`config.mk`:
```
export PLATFORM = ihp-sg13g2
export DESIGN_NAME = seg_display_scan
export DESIGN_NICKNAME = d
export VERILOG_FILES = /design/src/rtl/seg_display_scan.sv
export SDC_FILE = /design/constraint.sdc
export NUM_CORES = 1
export LEC_CHECK = 0
export ABC_AREA = 1
export BUFFER_PORTS_ARGS = -buffer_cell sg13g2_buf_4
export CAP_MARGIN = 15
export CELL_PAD_IN_SITES_DETAIL_PLACEMENT = 0
export CELL_PAD_IN_SITES_GLOBAL_PLACEMENT = 1
export CORE_MARGIN = 22
export CORE_UTILIZATION = 42
export DETAILED_ROUTE_END_ITERATION = 12
export PLACE_DENSITY_LB_ADDON = 0.1
export SLEW_MARGIN = 20
export SYNTH_ARGS = -nofsm -noshare
export SYNTH_HDL_FRONTEND = slang
export SYNTH_SLANG_ARGS = --single-unit
```
`constraint.sdc`:
```
create_clock -name clk -period 1.4 [get_ports clk]
set_input_delay 0.07 -clock clk [delete_from_list [all_inputs] [get_ports clk]]
set_output_delay 0.07 -clock clk [all_outputs]
set_load 0.005 [all_outputs]
```
`src/rtl/seg_display_scan.sv`:
```
// Four-digit 7-segment scan controller with a double-buffered value,
// a blanking gap on every digit change and leading-zero suppression.
module seg_display_scan #(
  parameter int CLKS_PER_DIGIT = 25000,
  parameter int BLANK_CLKS     = 250
) (
  input  logic        clk,
  input  logic        rst,
  input  logic [15:0] i_value,
  input  logic        i_load,
  input  logic        i_enable,
  input  logic        i_lz_suppress,
  output logic [3:0]  o_binary_num,
  output logic [3:0]  o_digit_en,
  output logic [1:0]  o_digit_idx,
  output logic        o_frame_done
);

  localparam int CW = (CLKS_PER_DIGIT > 2) ? $clog2(CLKS_PER_DIGIT) : 1;
  localparam logic [CW-1:0] LAST  = CW'(CLKS_PER_DIGIT - 1);
  localparam logic [CW-1:0] BLAST = CW'(BLANK_CLKS - 1);

  typedef enum logic {
    BLANK,
    SHOW
  } state_t;

  state_t        state, state_n;
  logic [CW-1:0] cnt, cnt_n;
  logic [1:0]    idx, idx_n;
  logic [15:0]   shadow, active, active_n;
  logic          pending, pending_n;
  logic          apply;
  logic [15:0]   shifted;
  logic [3:0]    en_q;
  logic [3:0]    sup;

  always_comb begin
    state_n = state;
    cnt_n   = cnt;
    idx_n   = idx;
    apply   = 1'b0;
    if (!i_enable) begin
      state_n = BLANK;
      cnt_n   = '0;
      apply   = 1'b1;
    end else if (state == BLANK) begin
      cnt_n = cnt + 1'b1;
      if (cnt == BLAST)
        state_n = SHOW;
    end else if (cnt == LAST) begin
      cnt_n   = '0;
      idx_n   = idx + 2'd1;
      state_n = BLANK;
      apply   = (idx == 2'd3);
    end else begin
      cnt_n = cnt + 1'b1;
    end
  end

  // A load on the boundary cycle itself bypasses the shadow register.
  always_comb begin
    active_n  = active;
    pending_n = pending;
    if (apply) begin
      pending_n = 1'b0;
      if (i_load)
        active_n = i_value;
      else if (pending)
        active_n = shadow;
    end else if (i_load) begin
      pending_n = 1'b1;
    end
  end

  assign shifted = active_n >> {idx_n, 2'b00};

  always_ff @(posedge clk) begin
    if (rst) begin
      state        <= BLANK;
      cnt          <= '0;
      idx          <= 2'd0;
      shadow       <= 16'h0;
      active       <= 16'h0;
      pending      <= 1'b0;
      o_binary_num <= 4'h0;
      en_q         <= 4'h0;
      o_frame_done <= 1'b0;
    end else begin
      state   <= state_n;
      cnt     <= cnt_n;
      idx     <= idx_n;
      active  <= active_n;
      pending <= pending_n;
      if (i_load)
        shadow <= i_value;
      if (state_n == BLANK)
        o_binary_num <= shifted[3:0];
      en_q <= (state_n == SHOW) ? (4'b0001 << idx_n) : 4'b0000;
      o_frame_done <= i_enable && (state_n == SHOW) &&
                      (idx_n == 2'd3) && (cnt_n == LAST);
    end
  end

  // Digit k is dark when it and every higher nibble are zero.
  assign sup[0] = 1'b0;
  assign sup[1] = (active[15:4] == 12'h0);
  assign sup[2] = (active[15:8] == 8'h0);
  assign sup[3] = (active[15:12] == 4'h0);

  assign o_digit_en  = en_q & ~(sup & {4{i_lz_suppress}});
  assign o_digit_idx = idx;

endmodule

```
* Yosys cells after proc, flatten, opt, wreduce, memory -nomap -nowiden *
Cells that the tools add are included.

storage, ports and cells
  register bits after elaboration = 60
  input bits = 21
  output and inout port bits = 11
  logic and storage cells = 46

cells by class
  $add $sub $neg = 2
  equal/unequal tests = 5
  shift-type cells = 2
  muxes and demuxes = 16
  bitwise gates (word level) = 4
  reductions and logical operators = 8

operator list
  kind                                                                    count
  16-bit two-way mux                                                      3
  15-bit two-way mux                                                      3
  15-bit equality test, second input constant                             2
  16-bit by 4-bit right shift with 4-bit output                           1
  15-bit by 1-bit adder with 15-bit output, second input constant         1
  15-bit by 8-bit equality test with 1-bit output, second input constant  1
  12-bit logical NOT                                                      1
  4-bit bitwise AND                                                       2
  8-bit logical NOT                                                       1
  1-bit two-way mux                                                       7
  2-bit two-way mux                                                       3
  2-bit equality test, second input constant                              2
  4-bit logical NOT                                                       1
  4-bit inverter                                                          1
  2-bit OR reduction                                                      2
  1-bit by 2-bit << shifter with 4-bit output, first input constant       1
  1-bit logical AND                                                       3
  2-bit by 1-bit adder with 2-bit output, second input constant           1
  1-bit inverter                                                          1

* Logic depth before layout (Yosys ltp) *
Gate-level depths: netlist of the first run.

  depth after elaboration = 7
  mapped depth = 13
  depth with buffers taken out = 13

* Worst setup path before layout of the first run *
OpenSTA, ideal clock, no wires.

  kind = register to register
  from = register cnt[1]
  to = register o_frame_done
  library setup time = 0.121 ns
  data arrival time = 1.250 ns
  data required time = 1.279 ns
  slack = 0.029 ns
  stages on the path, launching flop included = 13
  path buffers = 0
  period minus slack after synthesis = 1.371 ns
  cell sequence = dfrbpq_1 nand3_1 nor2_2 nand3_1 inv_2 nand2_2 nor2_2 nand2_2 nor3_2 xnor2_1 nor2_1 nand2_1 nor2b_1

on the way
  word-level cells in the longest chain between the ends = 7
  elaborated cells on any way between the ends = 18
  those cells by class = 1 x add/sub; 4 x eq/ne; 10 x mux; 3 x reduce/logical

ends and longest elaborated chain
  element                                                                           line  RTL
  from (decl)                                                                       29    logic [CW-1:0] cnt, cnt_n;
  from (signal assigned)                                                            91    cnt <= cnt_n;
  branches (longest 6 deep; another with 15-bit by 1-bit adder with 15-bit output)  -
  1-bit logical AND *                                                               101   (idx_n == 2'd3) && (cnt_n == LAST);
  to (signal assigned)                                                              100   o_frame_done <= i_enable && (state_n == SHOW) &&
  to (decl)                                                                         16    output logic o_frame_done

Every way passes the cells marked *.
A chain may end at the register's enable or synchronous reset.

* Worst setup path after layout of the first run *
  from = register cnt[11]
  to = register o_binary_num[1]

on the way
  word-level cells in the longest chain between the ends = 6
  elaborated cells on any way between the ends = 14
  those cells by class = 2 x eq/ne; 1 x shift; 11 x mux

ends and longest elaborated chain
  element                                        line  RTL
  15-bit equality test                           51    end else if (cnt == LAST) begin
  1-bit two-way mux                              51
  1-bit two-way mux                              47    end else if (state == BLANK) begin
  1-bit two-way mux                              43    if (!i_enable) begin
  16-bit two-way mux                             65    if (apply) begin
  16-bit by 4-bit right shift with 4-bit output  76    assign shifted = active_n >> {idx_n, 2'b00};
  to (signal assigned)                           98    o_binary_num <= shifted[3:0];
  to (decl)                                      13    output logic [3:0] o_binary_num,

Several ways; a longest one is shown, not always the timed one.

==> results of run 1 <==
## area by class of cell
class,count,area (sq um),area share
clock inverters,4,21.8,0.00270
tie cells,60,435,0.0540
flip-flops and latches,60,2940,0.365
repair buffers,118,1340,0.166
multi-input cells,297,2730,0.338
clock buffers,17,392,0.0486
inverters,37,209,0.0259
## synth_stat cells (2+ instances only)
cell type and count:
nand2_2 4, a22oi_1 16, nand2_1 73, and3_1 16, buf_2 2, inv_1 36
buf_1 17, and2_1 4, xnor2_1 4, dfrbpq_1 60, nor2_2 3, o21ai_1 2
nor2b_1 8, a21oi_1 22, nand4_1 3, nor4_1 3, nand2b_1 35, nand3_1 59
nor3_1 17, nor2_1 25
## worst max-delay path, delay by kind of cell (launching register included)
kind	cells	cell delay, ns
and+or+nand+nor	10	0.87
buffers and inverters	2	0.21
DFF	1	0.20
## path summary, 6_finish.rpt
check                           slack [ns]                         start                      endpoint
worst max-delay path                 -0.02            cnt[11]$_SDFF_PP0_  o_binary_num[1]$_SDFFE_PP0N_
worst min-delay path                  0.06                        i_load       shadow[11]$_SDFFE_PP0P_
worst max register to register       -0.02            cnt[11]$_SDFF_PP0_  o_binary_num[1]$_SDFFE_PP0N_
worst min register to register        0.29  o_binary_num[1]$_SDFFE_PP0N_  o_binary_num[1]$_SDFFE_PP0N_
## routing by layer
metal | part of all wire | wire [microns]
Metal2 | 0.53 | 6530
Metal3 | 0.46 | 5650
Metal4 | 0.018 | 227
Metal5 | 0 | 0
## report_power, final
| part | total [uW] | switching (uW) | internal, uW |
|---|---|---|---|
| sequential | 2420 | 17.6 | 2400 |
| clock | 1370 | 503 | 868 |
| combinational | 339 | 179 | 159 |
## cells by family after synthesis
group                     after synthesis  synth area share
other                                   1           0.00122
xor gates and xnor gates                4           0.00975
buffers and inverters                  56            0.0579
and+or+nand+nor                       251             0.367
DFF                                    60             0.494
AOI/OAI and AO/OA                      42            0.0703
## what timing repair did
action	4_1_cts	5_1_grt
hold buffers	19	0
endpoints found under the setup margin	8	14
pin swaps	13	21
gates resized for setup	14	10
endpoints found under the hold margin	18	0
setup buffers	6	7
## flip-flops by register name (all words and copies together) (netlist names)
signal / flops
state: 1
cnt: 15
o_digit_idx: 2
pending: 1
o_frame_done: 1
en_q: 4
o_binary_num: 4
active: 16
shadow: 16
## through the flow
step | total power [uW] | worst slack, ns | hold WS, ns | TNS, ns
3_3_place_gp | 2730 | -0.183 | 0.254 | -0.731
2_1_floorplan | 2620 | 0.0289 | 0.176 | 0
4_1_cts | 4140 | -0.00918 | 0.0440 | -0.0179
5_1_grt | 4270 | -0.159 | 0.0640 | -0.772
6_report | 4130 | -0.0180 | 0.0551 | -0.0322
3_5_place_dp | 2730 | -0.144 | 0.260 | -0.443
==> summary.txt, run 1 <==
Critical path
  – Critical Path RT: around 1.6 ns
  – Worst Path Max Fanout: 8
  – CP max stage cell: dfrbpq_2
  – Worst reg2reg path depth: 12
  – Critical Path Max Stage Delay: about 0.2 ns
  – CP Capture Type: flip-flop
  – Startpoint types: flip-flop
  – Worst path arrival time: approximately 1.6 ns
  – Cells along the critical path: nor2_2, nand3_1, nor2_2, nand4_1, buf_4, nand2_2, buf_8, nand2_2, nand3_1, nand3_1, nand3_1, nand2_1
  – Crit Path Category: flip-flop to flip-flop
  – CP most frequent cell: nand3_1

Yosys
  – Register area share after synthesis: 0.494
  – Main synth FF type: dfrbpq_1
  – Netlist cell types: 25
  – Mapped Cells: a little over 400
  – Yosys top cell area share: 0.494
  – Synth warn: 1
  – Synth area leader: dfrbpq_1
  – Synthesized area: between 5000 and 6000 sq um
  – Top cells by area, synth: dfrbpq_1, nand3_1, nand2_1, nand2b_1, and3_1
  – Avg Inst Size Synth: 14.4 sq um
  – #FFs+latches synth: 60

Route
  – Vias: between 3000 and 4000
  – Vias/cell: roughly 5.3
  – Final wirelength: 12400 microns
  – Pre-Repair DR Iteration Count: 4
  – Final ANT Viol Nets: 0
  – First-iteration detailed-routing DRC count: 110
  – DR WL/cell: 20.9 microns
  – DRC: 0

CTS
  – Num CTS Buffers: 17
  – Clk slew on worst S/H paths: about 0.030 ns
  – Worst skew pair latency: roughly 0.34 ns
  – Clock sink total: 60
  – CTS tree: built
  – CTS H-tree lvls: 4
  – Max clock buf depth: 2
  – CTS root buffer: buf_4

Layout
  – Final Instance Area: 8060 sq um
  – # nets final: about 600
  – Area growth syn-to-layout: 35.4%
  – Leading cell type in the layout, fill and taps excluded: nand2_1
  – Layout Cells excl Fill: 593
  – Commonest cells after routing, fill and taps aside: nand2_1, tiehi, nand3_1
  – Util after Layout: 0.580
  – Layout cell share with drive strength beyond 1: 0.150
  – Filler cell count in the final layout: about 830
  – Inserted Diodes: 0

Floorplan
  – Tapcells: 0
  – Die area: 26600 sq um
  – IO Pins: 32
  – Die Span Y: about 160 microns
  – Row count: 31
  – Die Span X: between 150 and 200 microns
  – Area of the core: around 14000 sq um
  – Starting Density: 0.429

Power
  – Pwr/cell area: 512 nW/um^2
  – Pleak: 0.400 uW
  – Worst vdd ir: a little under 9 mV

Global route
  – GRT Metal3 Usage: 0.112
  – Pin count of the biggest net entering global routing: 17
  – Grt peak-use layer: Metal2
  – Metal2 Resource Use GR: 0.163
  – First-pass GRT wire length: between 15000 and 20000 microns
  – Total Routing Usage GR: 0.0673
  – Grt ovf: 0
  – Metal4 Usage GRT: 0
  – Vias in the first global route: about 3400
  – Number of antenna violations at the first check in global routing: 0

STA
  – Final min period: 1.42 ns
  – Slew @ Worst Pin: 0.205 ns
  – Max Fclk: 0.705 GHz
  – Max Slew Vio Count: 0
  – Slew margin rel.: 0.918
  – Fin crit share: 1.01
  – Endpoints failing setup: 2
  – RSZ-0062 raised after global routing: yes
  – Max-fanout violation count: 1
  – Fin worst setup slack: -0.0180 ns
  – Clk_skew: ~0.0052 ns
  – Final hold vios: 0

Status
  – Failing checks: fanout limit, setup timing
  – Status: finished, violations left

Placed design
  – Post-DP HPWL: a little under 10000 microns
  – DP Cell Count: 540
  – Port Buffers: 31
  – Routability cong.: slightly below 0.5
  – Placed cell areas: roughly 7000 sq um

Worst hold path
  – Worst min-delay path class: input pin to flip-flop
  – Worst Hold Depth: 4

Run
  – Maxcap violations: 0
No activity file was read; power rests on OpenSTA's default activity.
==> run 2: changes to the inputs <==
CORE_UTILIZATION = 51   (was 42)
CTS_BUF_LIST = sg13g2_buf_2   (was unset)
clock period = 1.8 ns   (was 1.4 ns; I/O delays follow)
==> run 2 against run 1 <==
Highest routed layer is now Metal5; sequential power decreased by 23%; clock-buffer cell count unchanged; global-route usage increased by 0.36 points; register-to-register slack improved by 0.19 ns; the run ends with fanout limit unresolved; first-iteration DRC count increased by 28%; die area decreased by 13%; wire length decreased by 7.5%.
==> summary.txt, run 2 (synthesized netlist as in run 1, its figures left out) <==
CTS
  – Clock sink total: 60 (unchanged)
  – CTS tree: built
  – CTS root buffer: buf_2
  – Clk slew on worst S/H paths: 0.07 ns (+0.04 ns)
  – Max clock buf depth: 2 (unchanged)
  – Num CTS Buffers: 17 (unchanged)
  – CTS H-tree lvls: 4 (unchanged)
  – Worst skew pair latency: 0.33 ns (about the same)

STA
  – Max Slew Vio Count: 0 (unchanged)
  – Final min period: 1.63 ns (+0.209 ns)
  – Endpoints failing setup: 0 (-2)
  – Slew @ Worst Pin: 0.234 ns (+0.0291 ns)
  – Max Fclk: 0.615 GHz (-13%)
  – RSZ-0062 raised after global routing: no
  – Setup_tns: 0 ns (+0.0322 ns)
  – Max-fanout violation count: 1 (unchanged)
  – Slew margin rel.: 0.907 (-0.0116)
  – Final hold vios: 0 (unchanged)
  – Clk_skew: 0.0187 ns (+0.0135 ns)
  – Fin crit share: 0.904 (-0.109)

Critical path
  – Critical Path Max Stage Delay: 0.25 ns (+0.05 ns)
  – Cells along the critical path: nand3_1, nor2_2, nand3_1, inv_2, nand2_2, nor2_2, nand2_2, nor3_2, xnor2_1, nor2_1, nand2_1, nor2b_1
  – Crit Path Category: flip-flop to flip-flop
  – Worst Path Max Fanout: 6 (-2)
  – CP max stage cell: dfrbpq_1
  – Startpoint types: flip-flop
  – CP Capture Type: flip-flop
  – Worst path arrival time: 1.83 ns (+0.20 ns)
  – Critical Path RT: 2.00 ns (+0.38 ns)

Layout
  – Inserted Diodes: 0 (unchanged)
  – Filler cell count in the final layout: 630 (-24%)
  – # nets final: 572 (-6.5%)
  – Area growth syn-to-layout: 23.9%
  – Util after Layout: 0.649 (+0.0682)
  – Layout Cells excl Fill: 553 (-6.7%)
  – Register area: 2940 sq um (-0.18%)
  – Layout cell share with drive strength beyond 1: 0.110 (-0.0398)
  – Top flop regs: active: 16 flops, shadow: 16 flops, cnt: 15 flops
  – Commonest cells after routing, fill and taps aside: nand2_1, dfrbpq_1, tiehi
  – Multi-input logic area: 2670 sq um (-2.1%)
  – Leading cell type in the layout, fill and taps excluded: nand2_1
  – Final Instance Area: 7380 sq um (-8.5%)

Route
  – Wl on Metal2: 6070 microns (-7.1%)
  – Detail Route Metal3 WL: 5260 microns (-7.0%)
  – Vias/cell: 5.40 (+2.7%)
  – DRC: 0 (unchanged)
  – First-iteration detailed-routing DRC count: 141 (+28%)
  – Final ANT Viol Nets: 0 (unchanged)
  – Max layer used: Metal5
  – Pre-Repair DR Iteration Count: 4 (unchanged)
  – Metal4 routed WL: 144 microns (-37%)
  – Final wirelength: 11500 microns (-7.5%)
  – Vias: 2987 (-4.2%)
  – DR WL/cell: 20.8 microns (-0.76%)

Floorplan
  – Starting Density: 0.523 (+0.0947)
  – Tapcells: 0 (unchanged)
  – Die area: 23100 sq um (-13%)
  – IO Pins: 32 (unchanged)
  – Area of the core: 11400 sq um (-18%)
  – Die Span X: 152 microns (-6.8%)
  – Die Span Y: 152 microns (-6.8%)
  – Row count: 28 (-9.7%)

Placed design
  – Placed cell areas: 6900 sq um (-3.5%)
  – DP Cell Count: 513 (-5.0%)
  – Post-DP HPWL: 8960 microns (-7.5%)
  – Port Buffers: 31 (unchanged)
  – Routability cong.: 0.504 (+3.1%)

Global route
  – Number of antenna violations at the first check in global routing: 0 (unchanged)
  – Grt ovf: 0 (unchanged)
  – Pin count of the biggest net entering global routing: 17 (unchanged)
  – First-pass GRT wire length: 18900 microns (-5.1%)
  – Total Routing Usage GR: 0.0709 (+0.00359)
  – Vias in the first global route: 3228 (-4.3%)

Run
  – Maxcap violations: 0 (unchanged)

Power
  – Logic pwr share: 0.095 (+0.013)
  – Pwr/cell area: 354 nW/um^2 (-31%)
  – Pleak: 0.278 uW (-30%)
  – Worst vdd ir: 6.76 mV (-22%)
  – Internal power: 2160 uW (-37%)
  – Sequential cell fraction of total power: 0.716 (+0.130)
  – Clk pwr share: 0.190 (-0.142)
  – Sw Pwr: 451 uW (-36%)
  – Switch share: 0.173 (+0.00326)

Status
  – Status: finished, violations left
  – Failing checks: fanout limit

Worst hold path
  – Worst min-delay path class: input pin to flip-flop
[run 2: cell types whose count changed in the layout (fill, tap and decap cells not counted), moves of 4 or more]
cell     change
buf_1       -29
buf_2       +13
buf_4        -4
buf_8       -19
nand2_1      +6
nand2_2      -6
[run 2: routing by layer]
| layer | up-vias | GRT usage |
|---|---|---|
| Metal1 | 1636 | - |
| Metal2 | 1308 | 0.175 |
| Metal3 | 41 | 0.115 |
| Metal4 | 2 | 0.000394 |
| Metal5 | - | 0 |
[run 2: worst paths after layout]
path | startpoint | end | slack (ns) | cells past startpoint
setup / recovery | cnt[1]$_SDFF_PP0_ | o_frame_done$_SDFF_PP0_ | 0.17 | 12
hold / removal | i_enable | active[13]$_SDFF_PP0_ | 0.07 | 3
setup reg to reg | cnt[1]$_SDFF_PP0_ | o_frame_done$_SDFF_PP0_ | 0.17 | 12
hold reg to reg | shadow[8]$_SDFFE_PP0P_ | shadow[8]$_SDFFE_PP0P_ | 0.31 | 2
[run 2: power groups by stage]
stage               Sequential (uW)  Clock [uW]  Combinational (uW)
floorplan                      1890           0                 144
global placement               1900           0                 220
detailed placement             1900           0                 219
CTS                            1870         508                 245
global route                   1870         565                 278
finish                         1870         495                 247
[run 2: area by class of cell]
type	count	area share
clock buffer	17	0.0209
clock inverter	4	0.00295
multi-input combinational	297	0.362
tie	60	0.0590
inverter	37	0.0275
timing repair buffer	78	0.130
sequential	60	0.398
[run 2: worst max-delay path: cells and delay by family, from the launching register on]
family,cells,cell delay [ns]
xor+xnor,1,0.13
flops,1,0.25
simple gates,10,1.05
buf+inv,1,0.07
[run 2: through the flow]
| stage | setup slack, ns | hold WS (ns) | total power, uW |
|---|---|---|---|
| final | 0.173 | 0.0739 | 2610 |
| after global routing | 0.0224 | 0.0512 | 2710 |
| after CTS | 0.159 | 0.0658 | 2620 |
| after detailed placement | 0.174 | 0.262 | 2110 |
| after global placement | 0.239 | 0.258 | 2120 |
| after floorplan | 0.429 | 0.196 | 2040 |
[run 2: what timing repair did]
action / CTS / global route
setup buffers: 0 / 1
endpoints found under the setup margin: 0 / 2
hold buffers: 18 / 0
gates resized for setup: 0 / 1
endpoints found under the hold margin: 19 / 0
==> run 3: changes to the inputs <==
CORE_UTILIZATION = 30   (was 51)
==> run 3 against run 2 <==
Setup slack better by 0.056 ns; the flow still finishes with violations (fanout limit); combinational power grew 2%; wire length grew 9.3%; sequential share of layout area shrank 0.52 points; cell area up 1.3%; register-to-register slack improved by 0.06 ns; flip-flop and latch count stayed put; via count down 1.5%; worst hold slack worse by 0.021 ns; cell count up 2.0%; non-clock buffer count rose by 11; global-route usage shrank 1.8 points.
==> summary.txt, run 3 (synthesized netlist as in run 1, its figures left out) <==
Critical path
  – Worst reg2reg path depth: 13 (+1)
  – CP most frequent cell: nand3_1
  – R2r startpoint: cnt[1]$_SDFF_PP0_
  – Critical Path Max Stage Delay: 0.24 ns (about the same)
  – Cells along the critical path: nand2_1, nor2b_1, nand2_1, nor2_1, nand4_1, buf_2, buf_1, buf_1, nand3_1, nand3_1, nand3_1, nand3_1, nand2_1
  – Cell family with the largest share of critical-path delay: simple AND/OR/NAND/NOR gates
  – Critical Path RT: 2.02 ns (+0.02 ns)
  – Reg2Reg Capture Point: o_binary_num[0]$_SDFFE_PP0N_
  – CP bufs+invs: 3 (+2)
  – Reg2Reg Setup Slack: 0.23 ns (+0.06 ns)
  – CP max stage cell: dfrbpq_1
  – Startpoint types: flip-flop
  – Worst Path Max Fanout: 7 (+1)
  – Crit Path Category: flip-flop to flip-flop
  – Worst path arrival time: 1.79 ns (-0.04 ns)
  – CP Capture Type: flip-flop

Placed design
  – Routability cong.: 0.483 (-4.1%)
  – Post-DP HPWL: 10000 microns (+12%)
  – Setup Slack @ Placement: 0.192 ns (+0.0179 ns)
  – Port Buffers: 31 (unchanged)

Floorplan
  – Die Span X: 185 microns (+22%)
  – Area of the core: 19700 sq um (+73%)
  – Starting Density: 0.303 (-0.221)
  – IO Pins: 32 (unchanged)
  – Die area: 34200 sq um (+48%)
  – Row count: 37 (+32%)
  – Die Span Y: 185 microns (+22%)
  – Tapcells: 0 (unchanged)

Power
  – Internal power: 2160 uW (about the same)
  – Logic pwr share: 0.096 (about the same)
  – Pleak: 0.786 uW (+180%)
  – Worst vdd ir: 5.49 mV (-19%)
  – Clk pwr share: 0.195 (+0.005)
  – PnR Total Power: 2630 uW (+0.83%)
  – Sequential cell fraction of total power: 0.709 (-0.007)
  – Switch share: 0.179 (+0.00586)
  – Pwr/cell area: 352 nW/um^2 (-0.49%)
  – Sw Pwr: 470 uW (+4.2%)

Layout
  – Commonest cells after routing, fill and taps aside: nand2_1, dfrbpq_1, tiehi
  – Register area: 2940 sq um (unchanged)
  – # nets final: 583 (+1.9%)
  – Top flop regs: active: 16 flops, shadow: 16 flops, cnt: 15 flops
  – Leading cell type in the layout, fill and taps excluded: nand2_1
  – Layout cell share with drive strength beyond 1: 0.110 (-0.000378)
  – Filler cell count in the final layout: 1299 (+110%)
  – Inserted Diodes: 0 (unchanged)
  – Multi-input logic area: 2670 sq um (-0.14%)
  – Area growth syn-to-layout: 25.6%

STA
  – Hold slack: 0.0529 ns (-0.0210 ns)
  – Max Slew Vio Count: 0 (unchanged)
  – Setup_tns: 0 ns (unchanged)
  – Slew @ Worst Pin: 0.210 ns (-0.0244 ns)
  – Endpoints failing setup: 0 (unchanged)
  – Slew margin rel.: 0.916 (+0.00973)
  – RSZ-0062 raised after global routing: no
  – Clk_skew: 0.0105 ns (-0.00819 ns)
  – Final min period: 1.57 ns (-0.0559 ns)
  – Max Fclk: 0.637 GHz (+3.6%)
  – Fin worst setup slack: 0.229 ns (+0.0559 ns)
  – Final hold vios: 0 (unchanged)
  – Max-fanout violation count: 1 (unchanged)
  – Fin crit share: 0.873 (-0.0311)

Route
  – Detail Route Metal3 WL: 6020 microns (+15%)
  – Pre-Repair DR Iteration Count: 4 (unchanged)
  – Final ANT Viol Nets: 0 (unchanged)
  – Wl on Metal2: 6410 microns (+5.5%)
  – First-iteration detailed-routing DRC count: 104 (-26%)
  – Vias/cell: 5.21 (-3.5%)
  – DR WL/cell: 22.3 microns (+7.2%)
  – Metal4 routed WL: 96 microns (-33%)
  – Final wirelength: 12600 microns (+9.3%)
  – Max layer used: Metal5
  – Vias: 2941 (-1.5%)
  – DRC: 0 (unchanged)

Run
  – Maxcap violations: 0 (unchanged)

Status
  – Status: finished, violations left
  – Failing checks: fanout limit

Global route
  – Grt ovf: 0 (unchanged)
  – Total Routing Usage GR: 0.0531 (-0.0178)
  – Number of antenna violations at the first check in global routing: 0 (unchanged)
  – First-pass GRT wire length: 20200 microns (+6.8%)
  – Vias in the first global route: 3248 (+0.62%)
  – Pin count of the biggest net entering global routing: 17 (unchanged)

CTS
  – Post-CTS sizing: 0 (unchanged)
  – Num CTS Buffers: 17 (unchanged)
  – Max clock buf depth: 2 (unchanged)
  – Clock sink total: 60 (unchanged)
  – Worst skew pair latency: 0.33 ns (about the same)
  – Clk slew on worst S/H paths: 0.06 ns (about the same)
  – CTS tree: built
  – CTS root buffer: buf_2
  – CTS H-tree lvls: 4 (unchanged)

Worst hold path
  – Hold EP: shadow[12]$_SDFFE_PP0P_
  – Hold Crit Start: i_load
  – Worst min-delay path class: input pin to flip-flop
  – Worst Hold Depth: 4 (+1)
==> run 3: changes by cell type in the layout (fill, tap and decap cells not counted), sizes merged <==
cell | before | now
dlygate4sd3 | 18 | 20
buf | 77 | 86
==> run 3: power groups by stage <==
stage | logic (uW) | clock network (uW) | registers, uW
CTS | 254 | 545 | 1870
global route | 285 | 607 | 1870
detailed placement | 226 | 0 | 1900
global placement | 227 | 0 | 1900
floorplan | 144 | 0 | 1890
finish | 252 | 513 | 1870
==> run 3: routing by layer <==
layer   up-vias  track usage
Metal2     1250        0.122
Metal4        7            0
Metal1     1651            -
Metal3       33       0.0937
Metal5        -            0
==> run 3: worst max-delay path by stage <==
stage	from	endpoint	slack, ns	cells after the start
5_1_grt	cnt[0]$_SDFF_PP0_	o_binary_num[1]$_SDFFE_PP0N_	0.05	13
6_report	cnt[1]$_SDFF_PP0_	o_binary_num[0]$_SDFFE_PP0N_	0.23	13
4_1_cts	cnt[1]$_SDFF_PP0_	o_binary_num[0]$_SDFFE_PP0N_	0.18	12
2_1_floorplan	cnt[1]$_SDFF_PP0_	o_frame_done$_SDFF_PP0_	0.43	12
3_5_place_dp	cnt[1]$_SDFF_PP0_	o_binary_num[0]$_SDFFE_PP0N_	0.19	12
3_3_place_gp	cnt[1]$_SDFF_PP0_	o_binary_num[3]$_SDFFE_PP0N_	0.21	12
==> run 3: stage by stage <==
stage          instances  area, sq um   util
6_report             564         7480  0.380
5_1_grt              564         7480  0.380
4_1_cts              559         7440  0.378
3_5_place_dp         518         6940  0.353
3_3_place_gp         518         6940  0.353
2_1_floorplan        473         6380      -
==> run 3: area by class of cell <==
cell class / instances / area share
Sequential cell: 60 / 0.393
Multi-Input combinational cell: 297 / 0.356
Timing Repair Buffer: 89 / 0.142
Tie cell: 60 / 0.0582
Inverter: 37 / 0.0272
Clock buffer: 17 / 0.0206
Clock inverter: 4 / 0.00291
==> run 3: repair_timing <==
action                                  CTS  global route
hold buffers                             20             0
endpoints found under the setup margin    0             5
setup buffers                             0             5
endpoints found under the hold margin    20             0
==> run 3: worst register-to-register path: cells and delay by family (launching register included) <==
| kind | cells | stage delay, ns |
|---|---|---|
| simple gates | 10 | 0.81 |
| buf+inv | 3 | 0.41 |
| flops | 1 | 0.24 |
